[src/rtl/z80_bus_target_pkg.sv]
// Shared types and constants for the z80_bus_target bus responder.
// Holds the FSM state encoding, the decoded cycle-type codes and the timeout read value.
package z80_bus_target_pkg;

    typedef enum logic [1:0] {
        ST_IDLE,
        ST_REQ,
        ST_DRIVE,
        ST_RELEASE
    } state_t;

    typedef enum logic [2:0] {
        CYC_NONE,
        CYC_MRD,
        CYC_MWR,
        CYC_IORD,
        CYC_IOWR,
        CYC_INTA
    } cycle_t;

    // Value returned to the CPU when the backend never answers a read
    localparam logic [7:0] TIMEOUT_RDATA = 8'hFF;

    function automatic logic is_write(cycle_t c);
        return (c == CYC_MWR) || (c == CYC_IOWR);
    endfunction

    function automatic logic is_io(cycle_t c);
        return (c == CYC_IORD) || (c == CYC_IOWR);
    endfunction

endpackage

[src/rtl/z80_cycle_decode.sv]
// Combinational classifier: registered Z80 strobes plus address windows -> cycle type.
// Interrupt acknowledge takes priority because it is the only cycle with nM1 and nIORQ both low.
module z80_cycle_decode
    import z80_bus_target_pkg::*;
#(
    parameter logic [15:0] MEM_BASE = 16'h8000,
    parameter logic [15:0] MEM_MASK = 16'hC000,
    parameter logic [7:0]  IO_BASE  = 8'h40,
    parameter logic [7:0]  IO_MASK  = 8'hF0
) (
    input  logic [15:0] addr,
    input  logic        n_m1,
    input  logic        n_mreq,
    input  logic        n_iorq,
    input  logic        n_rd,
    input  logic        n_wr,
    input  logic        n_rfsh,
    output cycle_t      cycle
);

    logic mem_hit;
    logic io_hit;

    assign mem_hit = (addr & MEM_MASK) == MEM_BASE;
    assign io_hit  = (addr[7:0] & IO_MASK) == IO_BASE;

    always_comb begin
        cycle = CYC_NONE;
        if (!n_m1 && !n_iorq) begin
            cycle = CYC_INTA;
        end else if (!n_mreq && !n_rd && n_rfsh && mem_hit) begin
            cycle = CYC_MRD;
        end else if (!n_mreq && !n_wr && mem_hit) begin
            cycle = CYC_MWR;
        end else if (!n_iorq && !n_rd && n_m1 && io_hit) begin
            cycle = CYC_IORD;
        end else if (!n_iorq && !n_wr && n_m1 && io_hit) begin
            cycle = CYC_IOWR;
        end
    end

endmodule

[src/rtl/z80_bus_target.sv]
// Z80 bus target: turns decoded memory/IO cycles into one backend req/ack transaction,
// stretches the CPU with nWAIT meanwhile, and serves interrupt-acknowledge with a mode-2 vector.
module z80_bus_target
    import z80_bus_target_pkg::*;
#(
    parameter logic [15:0] MEM_BASE = 16'h8000,
    parameter logic [15:0] MEM_MASK = 16'hC000,
    parameter logic [7:0]  IO_BASE  = 8'h40,
    parameter logic [7:0]  IO_MASK  = 8'hF0,
    parameter int unsigned TIMEOUT  = 15
) (
    input  logic        CLK,
    input  logic        nRESET,
    input  logic [15:0] A,
    input  logic [7:0]  D_I,
    output logic [7:0]  D_O,
    output logic        D_OE,
    input  logic        nM1,
    input  logic        nMREQ,
    input  logic        nIORQ,
    input  logic        nRD,
    input  logic        nWR,
    input  logic        nRFSH,
    output logic        nWAIT,
    output logic        nINT,
    output logic        be_req,
    output logic        be_we,
    output logic        be_io,
    output logic [15:0] be_addr,
    output logic [7:0]  be_wdata,
    input  logic        be_ack,
    input  logic [7:0]  be_rdata,
    input  logic        irq,
    input  logic [7:0]  irq_vector,
    output logic        inta_stb,
    output logic        err_timeout
);

    localparam logic [7:0] TMO_LAST = 8'(TIMEOUT - 1);

    logic [15:0] a_q;
    logic        nm1_q, nmreq_q, niorq_q, nrd_q, nwr_q, nrfsh_q;
    logic        irq_q;

    state_t      state, state_d;
    cycle_t      cyc;
    logic [7:0]  tmo_cnt, tmo_cnt_d;
    logic        pending, pending_d;
    logic        drive, drive_d;
    logic        drive_iorq, drive_iorq_d;
    logic        nwait_d, nint_d, be_req_d, be_we_d, be_io_d;
    logic [15:0] be_addr_d;
    logic [7:0]  be_wdata_d, d_o_d;
    logic        inta_stb_d, err_timeout_d;
    logic        inta_clr;
    logic        done;

    always_ff @(posedge CLK or negedge nRESET) begin
        if (!nRESET) begin
            a_q     <= '0;
            nm1_q   <= 1'b1;
            nmreq_q <= 1'b1;
            niorq_q <= 1'b1;
            nrd_q   <= 1'b1;
            nwr_q   <= 1'b1;
            nrfsh_q <= 1'b1;
            irq_q   <= 1'b0;
        end else begin
            a_q     <= A;
            nm1_q   <= nM1;
            nmreq_q <= nMREQ;
            niorq_q <= nIORQ;
            nrd_q   <= nRD;
            nwr_q   <= nWR;
            nrfsh_q <= nRFSH;
            irq_q   <= irq;
        end
    end

    z80_cycle_decode #(
        .MEM_BASE (MEM_BASE),
        .MEM_MASK (MEM_MASK),
        .IO_BASE  (IO_BASE),
        .IO_MASK  (IO_MASK)
    ) u_decode (
        .addr   (a_q),
        .n_m1   (nm1_q),
        .n_mreq (nmreq_q),
        .n_iorq (niorq_q),
        .n_rd   (nrd_q),
        .n_wr   (nwr_q),
        .n_rfsh (nrfsh_q),
        .cycle  (cyc)
    );

    // Gating by the live strobe lets the data bus go tristate the instant the CPU lets go
    assign D_OE = drive && (drive_iorq ? !nIORQ : !nRD);

    always_comb begin
        state_d       = state;
        tmo_cnt_d     = tmo_cnt;
        drive_d       = drive;
        drive_iorq_d  = drive_iorq;
        nwait_d       = nWAIT;
        be_req_d      = be_req;
        be_we_d       = be_we;
        be_io_d       = be_io;
        be_addr_d     = be_addr;
        be_wdata_d    = be_wdata;
        d_o_d         = D_O;
        inta_stb_d    = 1'b0;
        err_timeout_d = 1'b0;
        inta_clr      = 1'b0;
        done          = be_ack || (tmo_cnt == TMO_LAST);

        case (state)
            ST_IDLE: begin
                if (cyc == CYC_INTA) begin
                    state_d      = ST_DRIVE;
                    d_o_d        = irq_vector;
                    inta_stb_d   = 1'b1;
                    inta_clr     = 1'b1;
                    drive_d      = 1'b1;
                    drive_iorq_d = 1'b1;
                end else if (cyc != CYC_NONE) begin
                    state_d      = ST_REQ;
                    be_req_d     = 1'b1;
                    nwait_d      = 1'b0;
                    be_addr_d    = a_q;
                    be_we_d      = is_write(cyc);
                    be_io_d      = is_io(cyc);
                    be_wdata_d   = is_write(cyc) ? D_I : be_wdata;
                    tmo_cnt_d    = '0;
                    drive_iorq_d = 1'b0;
                end
            end
            ST_REQ: begin
                if (done) begin
                    be_req_d      = 1'b0;
                    nwait_d       = 1'b1;
                    err_timeout_d = !be_ack;
                    if (be_we) begin
                        state_d = ST_RELEASE;
                    end else begin
                        d_o_d = be_ack ? be_rdata : TIMEOUT_RDATA;
                        // A read the CPU already abandoned is finished silently
                        if (!nrd_q) begin
                            state_d = ST_DRIVE;
                            drive_d = 1'b1;
                        end else begin
                            state_d = ST_IDLE;
                        end
                    end
                end else begin
                    tmo_cnt_d = tmo_cnt + 8'd1;
                end
            end
            ST_DRIVE: begin
                if (drive_iorq ? niorq_q : nrd_q) begin
                    state_d = ST_IDLE;
                    drive_d = 1'b0;
                end
            end
            ST_RELEASE: begin
                if (nmreq_q && niorq_q) begin
                    state_d = ST_IDLE;
                end
            end
            default: begin
                state_d = ST_IDLE;
            end
        endcase

        // A new irq edge outranks a simultaneous acknowledge so the request is not lost
        if (irq && !irq_q) begin
            pending_d = 1'b1;
        end else if (inta_clr) begin
            pending_d = 1'b0;
        end else begin
            pending_d = pending;
        end
        nint_d = !pending_d;
    end

    always_ff @(posedge CLK or negedge nRESET) begin
        if (!nRESET) begin
            state       <= ST_IDLE;
            tmo_cnt     <= '0;
            pending     <= 1'b0;
            drive       <= 1'b0;
            drive_iorq  <= 1'b0;
            nWAIT       <= 1'b1;
            nINT        <= 1'b1;
            be_req      <= 1'b0;
            be_we       <= 1'b0;
            be_io       <= 1'b0;
            be_addr     <= '0;
            be_wdata    <= '0;
            D_O         <= '0;
            inta_stb    <= 1'b0;
            err_timeout <= 1'b0;
        end else begin
            state       <= state_d;
            tmo_cnt     <= tmo_cnt_d;
            pending     <= pending_d;
            drive       <= drive_d;
            drive_iorq  <= drive_iorq_d;
            nWAIT       <= nwait_d;
            nINT        <= nint_d;
            be_req      <= be_req_d;
            be_we       <= be_we_d;
            be_io       <= be_io_d;
            be_addr     <= be_addr_d;
            be_wdata    <= be_wdata_d;
            D_O         <= d_o_d;
            inta_stb    <= inta_stb_d;
            err_timeout <= err_timeout_d;
        end
    end

endmodule
[config.mk]
export PLATFORM = asap7
export DESIGN_NAME = z80_bus_target
export DESIGN_NICKNAME = d
export VERILOG_FILES = /design/src/rtl/z80_bus_target_pkg.sv /design/src/rtl/z80_cycle_decode.sv /design/src/rtl/z80_bus_target.sv
export SDC_FILE = /design/constraint.sdc
export NUM_CORES = 1
export LEC_CHECK = 0
export BUFFER_PORTS_ARGS = -buffer_cell BUFx4_ASAP7_75t_R
export CORE_UTILIZATION = 36
export CORNER = WC
export CTS_CLUSTER_SIZE = 20
export DETAILED_ROUTE_END_ITERATION = 6
export MAX_ROUTING_LAYER = M5
export SYNTH_ARGS = -nofsm -noshare
export SYNTH_HDL_FRONTEND = slang
export SYNTH_SLANG_ARGS = --single-unit
[constraint.sdc]
# times in ps, capacitances in fF
create_clock -name CLK -period 610 [get_ports CLK]
set_clock_uncertainty 15 [all_clocks]
set_input_delay 30.5 -clock CLK [delete_from_list [all_inputs] [get_ports CLK]]
set_output_delay 30.5 -clock CLK [all_outputs]
set_load 1 [all_outputs]
[After elaboration in Yosys (flattened, before gate mapping)]
Cells that the tools add are included.
Word-level totals
  register bits: 75
  logic and storage cells: 131
  input bits: 50
  output and inout bits: 40
Cells by class
  bitwise operators: 1
  muxes and demuxes: 45
  reductions and logical operators: 41
  $add $sub $neg: 1
  equality and inequality tests: 20
Operators with widths (number)
  $mux W8: 7
  $pmux W8 S2: 2
  $mux W1: 20
  $reduce_and A4 Y1: 5
  $ne A2 B2 Y1 const B: 9
  $logic_and A1 B1 Y1: 15
  $mux W3: 5
  $mux W2: 7
  $logic_not A1 Y1: 10
  $add A8 B1 Y8 const B: 1
  $eq A8 B4 Y1 const B: 1
  $pmux W2 S4: 1
  $eq A2 B2 Y1 const B: 3
  $eq A3 B2 Y1 const B: 2
  $eq A3 B3 Y1 const B: 2
  $reduce_and A6 Y1: 1
  $reduce_bool A3 Y1: 2
  $eq A4 B3 Y1 const B: 1
  $pmux W1 S2: 2
  $reduce_bool A2 Y1: 2
  $logic_or A1 B1 Y1: 3
  $ne A3 B3 Y1 const B: 1
  $pmux W1 S3: 1
  $reduce_and A3 Y1: 1
  other kinds (4): 4

[Logic depth before layout (Yosys ltp)]
Gate-level depths: netlist of the first run.
  word-level depth: 15
  gate-level depth with buffers: 7
  mapped depth without buffers: 5

[By module]
Synthesis of the first run repeated with hierarchy kept, for this count alone.
Second synthesis, totals
  cell total of the unflattened synthesis: 347
  area total of the unflattened synthesis: 51.147 µm²
By module, submodules not included
  z80_bus_target: cells each 329, area an instance 49.310 µm², times used 1, seq. area each 28.431 µm²
  z80_cycle_decode: cells each 18, area an instance 1.837 µm², times used 1, seq. area each 0.000 µm²

[Worst setup path before layout of the first run]
Ideal clock, no wire load.
  path kind: register to register
  start: reg tmo_cnt[3]
  end: reg D_O[0]
  required time: 561.0 ps
  clock period less this slack: 447.9 ps
  slack: 162.1 ps
  cell stages (with the launch flop): 7
  data arrival time: 398.9 ps
  path buffers: 1
  cells stage by stage: DFFASRHQNx1 OR2x2 OR5x1 AO31x2 BUFx6f NAND2x1 OA21x2
Between the ends
  cells in the longest elaborated chain, start to end: 4
RTL lines
  start: declaration: line z80_bus_target.sv:47  | logic [7:0] tmo_cnt, tmo_cnt_d;
  start signal: assignment: line z80_bus_target.sv:204  | tmo_cnt <= tmo_cnt_d;
  $eq A8 B4 Y1: line z80_bus_target.sv:114  | done = be_ack || (tmo_cnt == TMO_LAST);
  $logic_or A1 B1 Y1: line z80_bus_target.sv:114
  $ne A2 B2 Y1 (no source line)
  $reduce_and A4 Y1 (no source line)
  end signal: assignment: line z80_bus_target.sv:215  | D_O <= d_o_d;
  end: declaration: line z80_bus_target.sv:16  | output logic [7:0] D_O,
Every way passes these cells.
A chain may end at the register's enable or synchronous reset.

[Worst setup path in the final report of the first run]
  start: reg tmo_cnt[3]
  end: reg tmo_cnt[0]
Between the ends
  cells in the longest elaborated chain, start to end: 4
RTL lines (line)
  $eq A8 B4 Y1: z80_bus_target.sv:114
  $logic_or A1 B1 Y1: z80_bus_target.sv:114
  $ne A2 B2 Y1 (no source line)
  $reduce_and A4 Y1 (no source line)
Every way passes these cells.

==> results of run 1 <==
-- state kept, by name (all words and copies together) (netlist names), 2 cells and up --
register	flops
tmo_cnt	8
state	2
be_addr	16
a_q	16
D_O	8
be_wdata	8
-- power by group through the flow --
stage	Clock, mW	Sequential (mW)	Combinational (mW)
6_report	0.0768	0.183	0.185
5_1_grt	0.0820	0.185	0.196
4_1_cts	0.0778	0.183	0.186
3_5_place_dp	0	0.186	0.178
3_3_place_gp	0	0.185	0.177
2_1_floorplan	0	0.176	0.128
-- layer usage --
layer | up-vias | track usage, %
M5 | 0 | 3.57
M3 | 183 | 14.5
M2 | 2117 | 16.1
M7 | - | -
M6 | 0 | -
M1 | 1519 | -
M4 | 44 | 2.07
-- kinds of logic after synthesis --
| group | Yosys count | synth area share [%] |
|---|---|---|
| buffers and inverters | 75 | 8.22 |
| flip-flops | 75 | 56.0 |
| AND/OR/NAND/NOR | 91 | 16.3 |
| AO/OA/AOI/OAI | 87 | 19.4 |
| other | 1 | 0.0862 |
-- layout by cell type (no fill, tap or decap), types with 8 or more instances in the layout --
cell type and n:
INVx1 58, NOR2x1 8, NAND2x1 21, BUFx4 98, BUFx2 99, AND3x1 30, OA21x2 25, OR3x1 15
AOI21x1 18, OAI21x1 11, TIEHIx1 75, AO21x1 18, DFFASRHQNx1 75
-- final cells by class --
class	instances	area (um2)
clock inverters	4	0.379
inverters	58	2.54
tie cells	75	3.28
fillers	711	64.2
clock buffers	12	1.40
multi-input cells	178	18.1
well taps	86	2.51
repair buffers	189	16.5
flip-flops and latches	75	28.4
-- per-stage QoR --
stage | setup WS [ps] | hold WS, ps | total power [mW] | utilization, % | cell area (um2)
floorplan | 162 | -27.3 | 0.305 | - | 54.0
global placement | 132 | 34.1 | 0.362 | 46.8 | 64.3
detailed placement | 127 | 34.1 | 0.364 | 46.8 | 64.3
CTS | 122 | 1.33 | 0.447 | 53.0 | 72.8
global route | 111 | 0.0966 | 0.464 | 53.2 | 73.1
finish | 125 | 5.34 | 0.444 | 53.2 | 73.1
-- worst max-delay path, delay by kind of cell, from the launching register on --
family | cells | cell delay, ps
AND/OR/NAND/NOR | 3 | 201
flip-flops | 1 | 127
AO/OA/AOI/OAI | 2 | 106
-- final timing paths --
| path | from | end | slack (ps) | cells after the start |
|---|---|---|---|---|
| setup / recovery | tmo_cnt[3] | tmo_cnt[0] | 125 | 5 |
| hold / removal | D_I[6] | be_wdata[6] | 5 | 4 |
| setup reg to reg | tmo_cnt[3] | tmo_cnt[0] | 125 | 5 |
| hold reg to reg | drive | drive | 68 | 1 |
| max in group asynchronous | nRESET | nmreq_q | 484 | 5 |
| min in group asynchronous | nRESET | D_O[0] | 25 | 5 |
-- timing repair --
item / in CTS / in global routing
hold buffers: 91 / 4
endpoints found under the setup margin: 0 / 0
hold endpoints to repair: 86 / 4
==> flow_summary.toml, run 1 <==
[sta]
tightest_slew_ps = 177
hold_viol = 0
rsz0062_at_grt = "no"
finalSetupViolCount = 0
fin_crit_ps = 485
slew_headroom_pct = 44.6
tns_ps = 0
final.period_utilization_pct = 79.5
drv_slew = 0
max_freq_mhz = 2060

[logic_synthesis]
netlist_top_cells_count = "DFFASRHQNx1, INVx1, AND3x1"
synthArstFlopShare_pct = 100
synthFlopType = "DFFASRHQNx1"
yosysTopAreaCellShare_pct = 56.0
synth-seq-cells = 75
yosys.cell_types.count = 33
yosys.cell_count.top_type = "DFFASRHQNx1"
syn-instance-count = 329
syn_area_um2 = 50.7
syn_avg_cell_area_um2 = 0.154
seq_area_frac_synth_pct = 56.0
yosysTopAreaCell = "DFFASRHQNx1"
yosys-top-cells-area = "DFFASRHQNx1, AND3x1, OA21x2, INVx1, AOI21x1"
yosys_warnings = 1

[floorplanning]
initial_utilization_pct = 37.0
rows = 43
core_um2 = 137
die_h_um = 13.9
die-width_um = 13.9
dieArea_um2 = 192
io_pins = 90

[clock_network]
cts_buffers = 9
h-tree-depth = 3
clk_pin_slew_worst_paths_ps = 36
insertion_delay_ps = 92
cts.sinks = 75
clockRootBuffer = "BUFx4"
cts.path.max_buffers = 2
cts_tree = "done"
post-cts-setup-buffers = 0

[power]
vdd_drop_max_mv = 1.86
p_per_area_nw_per_um2 = 6080
p_clk_share_pct = 17.3
p_leak_nw = 727
power.switching_mw = 0.154
combPwrFrac_pct = 41.6
switching_share_pct = 34.5
pwr-share-seq_pct = 41.1
p_int_mw = 0.290

[run]
drv_cap = 0

[drt]
vias = 3863
drt_iter0_drc = 110
drtAntennaViolNets = 0
drc = 0
wl_m2_um = 421
vias_per_cell = 5.71
routed_wl_mm = 1.08
m4WireLength_um = 73
top_layer = "M5"
dr_wl_m3_um = 528
routedWlPerCell_um = 1.59
dr.pass1.iters = 3

[setup_path]
path_cells = "OR2x2 -> OR5x1 -> AND2x4 -> AO21x1 -> OAI21x1"
critPathMaxFanout = 8
required_ps = 653
worstPathArrival_ps = 528
cp_slowest_stage_delay_ps = 127
end_kind = "register"
slowest_stage = "DFFASRHQNx1"
crit_type = "register to register"
setup.worst_path.start_class = "register"

[grt]
grt_max_degree = 38
overflow = 0
grt_first_pass_wirelength_mm = 1.83
grt_pass1_vias = 3769
groute.usage.overall_pct = 9.59

[placement]
dp_cells = 566
io_buffers = 89
hpwl_um = 747
place.gp.congestion = 0.595

[cells_and_area]
area_growth_pct = 44.1
finalNonFillerCells = 677
n_antenna_cell = 0
nNetsFinal = 636
drive_gt1_share_pct = 42.5

[outcome]
status = "complete, no violations"

[worst_hold_path]
hold_class = "input port to register"
(Power assumes the default switching activity.)
==> inputs of run 2 (changes only) <==
==> constraint.sdc (replaced) <==
# times in ps, capacitances in fF
create_clock -name CLK -period 410 [get_ports CLK]
set_clock_uncertainty 15 [all_clocks]
set_input_delay 20.5 -clock CLK [delete_from_list [all_inputs] [get_ports CLK]]
set_output_delay 20.5 -clock CLK [all_outputs]
set_load 1 [all_outputs]
==> run 2 against run 1 <==
The run now ends with negative setup slack unresolved. Critical path depth unchanged. Largest cell class unchanged. Clock-buffer cell count unchanged. Clock power increased by 28%. Final area is 7.2% higher. Cell count grew 8.6%. Via count increased by 9.7%. Flip-flop and latch count stayed put. Critical endpoint is now tmo_cnt[1]. Non-clock buffer count rose by 57. Highest routed layer unchanged. Global-route usage grew 0.38 points. Sequential power rose by 42%. Utilization is 3.8 points higher. Fmax increased by 17%.
==> flow_summary.toml, run 2 (synthesis results as in run 1) <==
[setup_path]
crit_top_cell = "AO21x2"
cp.depth = 5
crit_type = "register to register"
end_kind = "register"
cp_top_family = "compound AO/OA/AOI/OAI gates"
setup.worst_path.start_class = "register"
critPathMaxFanout = 8
rr_worst_depth = 5
critPathBufInv = 0
regToRegStartpoint = "a_q[4]"
rrSetupSlack_ps = -3
slowest_stage = "DFFASRHQNx1"
worstPathArrival_ps = 456
required_ps = 453
cp_slowest_stage_delay_ps = 102
path_cells = "OA211x2 -> AND5x2 -> AO21x2 -> AO21x2 -> OAI21x1"
r2r_end = "tmo_cnt[1]"

[floorplanning]
dieArea_um2 = 192
initial_utilization_pct = 37.0
die-width_um = 13.9
die_h_um = 13.9
io_pins = 90
rows = 43
core_um2 = 137

[grt]
grt_pass1_vias = 4122
grt_max_degree = 47
grt_first_pass_wirelength_mm = 1.89
overflow = 0
groute.usage.overall_pct = 9.97

[drt]
dr_wl_m3_um = 584
routedWlPerCell_um = 1.61
routed_wl_mm = 1.19
m4WireLength_um = 109
wl_m2_um = 450
drt_iter0_drc = 127
drtAntennaViolNets = 0
dr.pass1.iters = 3
vias_per_cell = 5.77
vias = 4239
drc = 0

[cells_and_area]
area_growth_pct = 54.4
layout_commonest_cell = "BUFx2"
n_antenna_cell = 0
nNetsFinal = 696
fin_util_pct = 57.0
mostFrequentLayoutCells = "BUFx2, BUFx4, DFFASRHQNx1, TIEHIx1, INVx1"
postLayoutCellArea_um2 = 78.3
finalNonFillerCells = 735
reg_top3 = "a_q x16, be_addr x16"
drive_gt1_share_pct = 49.0
fillers = 723

[sta]
max_freq_mhz = 2420
slew_headroom_pct = 61.4
hold_viol = 0
holdWs_ps = 5.55
tightest_slew_ps = 124
worst_slack_ps = -2.63
fin_crit_ps = 413
rsz0062_at_grt = "yes"
final.period_utilization_pct = 101
drv_slew = 0
finalSetupViolCount = 7

[worst_hold_path]
min_from = "nRD"
hold_end = "nrd_q"
hold_depth = 4
hold_class = "input port to register"

[power]
switching_share_pct = 34.1
p_per_area_nw_per_um2 = 8670
power.switching_mw = 0.232
vdd_drop_max_mv = 2.31
p_leak_nw = 819
p_int_mw = 0.446
p_clk_share_pct = 14.5
combPwrFrac_pct = 47.2
pwr-share-seq_pct = 38.3

[clock_network]
h-tree-depth = 3
cts.path.max_buffers = 2
cts.sinks = 75
insertion_delay_ps = 91
clockRootBuffer = "BUFx4"
cts_tree = "done"
clk_pin_slew_worst_paths_ps = 34
cts_buffers = 9

[placement]
io_buffers = 89
postPlaceCellArea_um2 = 67.1
place_ws_ps = -17.5
hpwl_um = 773
dp_cells = 596
place.gp.congestion = 0.591

[outcome]
status = "finished with violations"
violations = "negative setup slack"

[run]
drv_cap = 0
## run 2: cell types whose count changed in the layout (fill, tap and decap cells not counted), moves of 2 or more
cell	change
BUFx2	+46
BUFx6f	+8
BUFx3	+3
NAND2x2	+3
AND3x1	-2
AND3x2	+2
AO21x1	-2
AO21x2	+2
AO32x2	+2
NAND2x1	-2
## run 2: how the worst max path moves through the flow
stage                from          to  slack [ps]
2_1_floorplan  tmo_cnt[3]      D_O[0]         -31
3_3_place_gp       a_q[4]  be_addr[4]         -14
3_5_place_dp       a_q[4]  be_addr[5]         -18
4_1_cts           niorq_q      D_O[6]          -3
5_1_grt        tmo_cnt[3]    state[1]         -14
6_report           a_q[4]  tmo_cnt[1]          -3
## run 2: stage by stage
stage / total power, mW / TNS [ps]
after floorplan: 0.454 / -381
after global placement: 0.560 / -279
after detailed placement: 0.563 / -339
after CTS: 0.677 / -19.0
after global routing: 0.706 / -286
final: 0.679 / -7.31
## run 2: tightest hold or removal path: cells and delay by family
kind     cells  cell delay (ps)
buf+inv      4              118
## run 2: layout make-up
cell class | count | area, um2 | area share (%)
multi-input cells | 181 | 18.9 | 24.1
clock buffers | 12 | 1.27 | 1.62
inverters | 58 | 2.55 | 3.26
tie cells | 75 | 3.28 | 4.19
flip-flops and latches | 75 | 28.4 | 36.3
well taps | 86 | 2.51 | 3.20
clock inverters | 2 | 0.146 | 0.186
repair buffers | 246 | 21.3 | 27.2
## run 2: repair_timing
| item | in CTS | in global routing |
|---|---|---|
| hold endpoints to repair | 95 | 8 |
| pin swaps | 7 | 10 |
| setup buffers | 3 | 1 |
| hold buffers | 110 | 8 |
| cloned | 2 | 1 |
| endpoints found under the setup margin | 41 | 45 |
## run 2: routing by layer
metal  vias up  part of all wire, %  track usage, %
M1        1645                    -               -
M2        2308                   38            16.8
M3         238                   49            15.4
M4          48                  9.2            2.40
M5           0                  3.5            2.91
M6           0                    0               -
M7           -                    0               -
## run 2: power groups by stage
stage,logic (mW),clock network [mW],registers (mW)
2_1_floorplan,0.191,0,0.262
3_3_place_gp,0.297,0,0.264
3_5_place_dp,0.298,0,0.265
4_1_cts,0.318,0.0993,0.260
5_1_grt,0.338,0.105,0.263
6_report,0.320,0.0986,0.260
==> inputs of run 3 (changes only) <==
--- a/config.mk
+++ b/config.mk
@@ -6,6 +6,7 @@
 export NUM_CORES = 1
 export LEC_CHECK = 0
 export BUFFER_PORTS_ARGS = -buffer_cell BUFx4_ASAP7_75t_R
+export CORE_MARGIN = 0.5
 export CORE_UTILIZATION = 36
 export CORNER = WC
 export CTS_CLUSTER_SIZE = 20
==> run 3 against run 2 <==
The flow now finishes without violations. Largest cell class unchanged. Hold slack improved by 0.54 ps. Combinational power about the same. Non-clock buffer count increased by 4. Critical path type unchanged. Highest routed layer unchanged. Clock power increased by 23%.
==> flow_summary.toml, run 3 (synthesis results as in run 1) <==
[clock_network]
cts_buffers = 9
h-tree-depth = 3
cts_tree = "done"
clk_pin_slew_worst_paths_ps = 35
cts.sinks = 75
cts.path.max_buffers = 2
insertion_delay_ps = 91
clockRootBuffer = "BUFx4"

[setup_path]
required_ps = 458
end_kind = "register"
setup.worst_path.start_class = "register"
regToRegStartpoint = "tmo_cnt[2]"
crit_type = "register to register"
rrSetupSlack_ps = 0.4
rr_worst_depth = 6
r2r_end = "state[1]"
critPathMaxFanout = 4
worstPathArrival_ps = 457

[drt]
routedWlPerCell_um = 1.45
drt_iter0_drc = 107
vias = 4142
drtAntennaViolNets = 0
dr.pass1.iters = 2
m4WireLength_um = 80
wl_m2_um = 391
drc = 0
routed_wl_mm = 1.07
vias_per_cell = 5.61
dr_wl_m3_um = 558

[floorplanning]
die_h_um = 12.9
core_um2 = 137
initial_utilization_pct = 37.0
io_pins = 90
dieArea_um2 = 166
die-width_um = 12.9
rows = 43

[sta]
worst_slack_ps = 0.416
final.period_utilization_pct = 99.9
tightest_slew_ps = 122
rsz0062_at_grt = "yes"
drv_slew = 0
hold_viol = 0
tns_ps = 0
finalSetupViolCount = 0
slew_headroom_pct = 61.9
max_freq_mhz = 2440
fin_crit_ps = 410

[outcome]
status = "complete, no violations"

[worst_hold_path]
min_from = "nRD"
hold_end = "nrd_q"
hold_class = "input port to register"
hold_depth = 4

[cells_and_area]
layout_commonest_cell = "BUFx2"
fillers = 721
area_growth_pct = 54.6
postLayoutCellArea_um2 = 78.4
n_antenna_cell = 0
reg_top3 = "a_q x16, be_addr x16"
mostFrequentLayoutCells = "BUFx2, BUFx4, DFFASRHQNx1, TIEHIx1, INVx1"
nNetsFinal = 697
drive_gt1_share_pct = 48.5

[placement]
place.gp.congestion = 0.585
hpwl_um = 725
io_buffers = 89
place_ws_ps = -13.0
postPlaceCellArea_um2 = 67.1

[power]
p_leak_nw = 817
vdd_drop_max_mv = 2.66
p_per_area_nw_per_um2 = 8910

[grt]
grt_max_degree = 48
grt_first_pass_wirelength_mm = 1.78
grt_pass1_vias = 4043
overflow = 0
groute.usage.overall_pct = 10.9

[run]
drv_cap = 0
-- run 3: critical path, stage by stage (launching register included) --
cell and delay (ps):
DFFASRHQNx1 96, OR2x2 41, OR5x1 84, BUFx3 42, AOI22x1 34, AO21x1 36
OA21x2 32
-- run 3: metal layers --
layer / track usage [%] / vias up / part of all wire [%]
M4: 2.70 / 49 / 7.5
M7: - / - / 0
M1: - / 1641 / -
M2: 17.6 / 2260 / 37
M5: 3.03 / 0 / 3.5
M6: - / 0 / 0
M3: 17.8 / 192 / 52
-- run 3: stage by stage --
stage | hold slack, ps | instances | util [%] | total power [mW]
detailed placement | 24.1 | 597 | 48.9 | 0.563
global placement | 24.0 | 597 | 48.9 | 0.560
CTS | 0.196 | 732 | 56.7 | 0.699
floorplan | -37.3 | 403 | - | 0.454
global route | 0.713 | 738 | 57.1 | 0.726
finish | 6.09 | 738 | 57.1 | 0.699
-- run 3: area by class of cell --
class,count,area [um2],share of cell area [%]
clock buffer,14,1.75,2.23
inverter,58,2.54,3.23
sequential,75,28.4,36.3
multi-input combinational,178,18.4,23.4
tie,75,3.28,4.18
tap,86,2.51,3.20
timing repair buffer,250,21.4,27.3
clock inverter,2,0.175,0.223
-- run 3: power by group --
part           internal, mW  leakage [nW]  switching (mW)  total [mW]
logic                 0.178           602           0.141       0.319
registers             0.226           181          0.0334       0.259
clock network        0.0633          33.7          0.0573       0.121
-- run 3: timing repair --
item,in CTS,in global routing
gates cloned,0,0
setup buffers,3,3
setup endpoints to repair,33,33
endpoints found under the hold margin,88,3
hold buffers,116,3
pin swaps,3,13
-- run 3: how the worst max path moves through the flow --
stage                    start          to  cells after the start
finish              tmo_cnt[2]    state[1]                      6
CTS                 tmo_cnt[2]    state[1]                      6
global route        tmo_cnt[2]    state[1]                      6
floorplan           tmo_cnt[3]      D_O[0]                      6
detailed placement      a_q[4]  be_addr[8]                      6
global placement        a_q[4]  be_addr[1]                      6
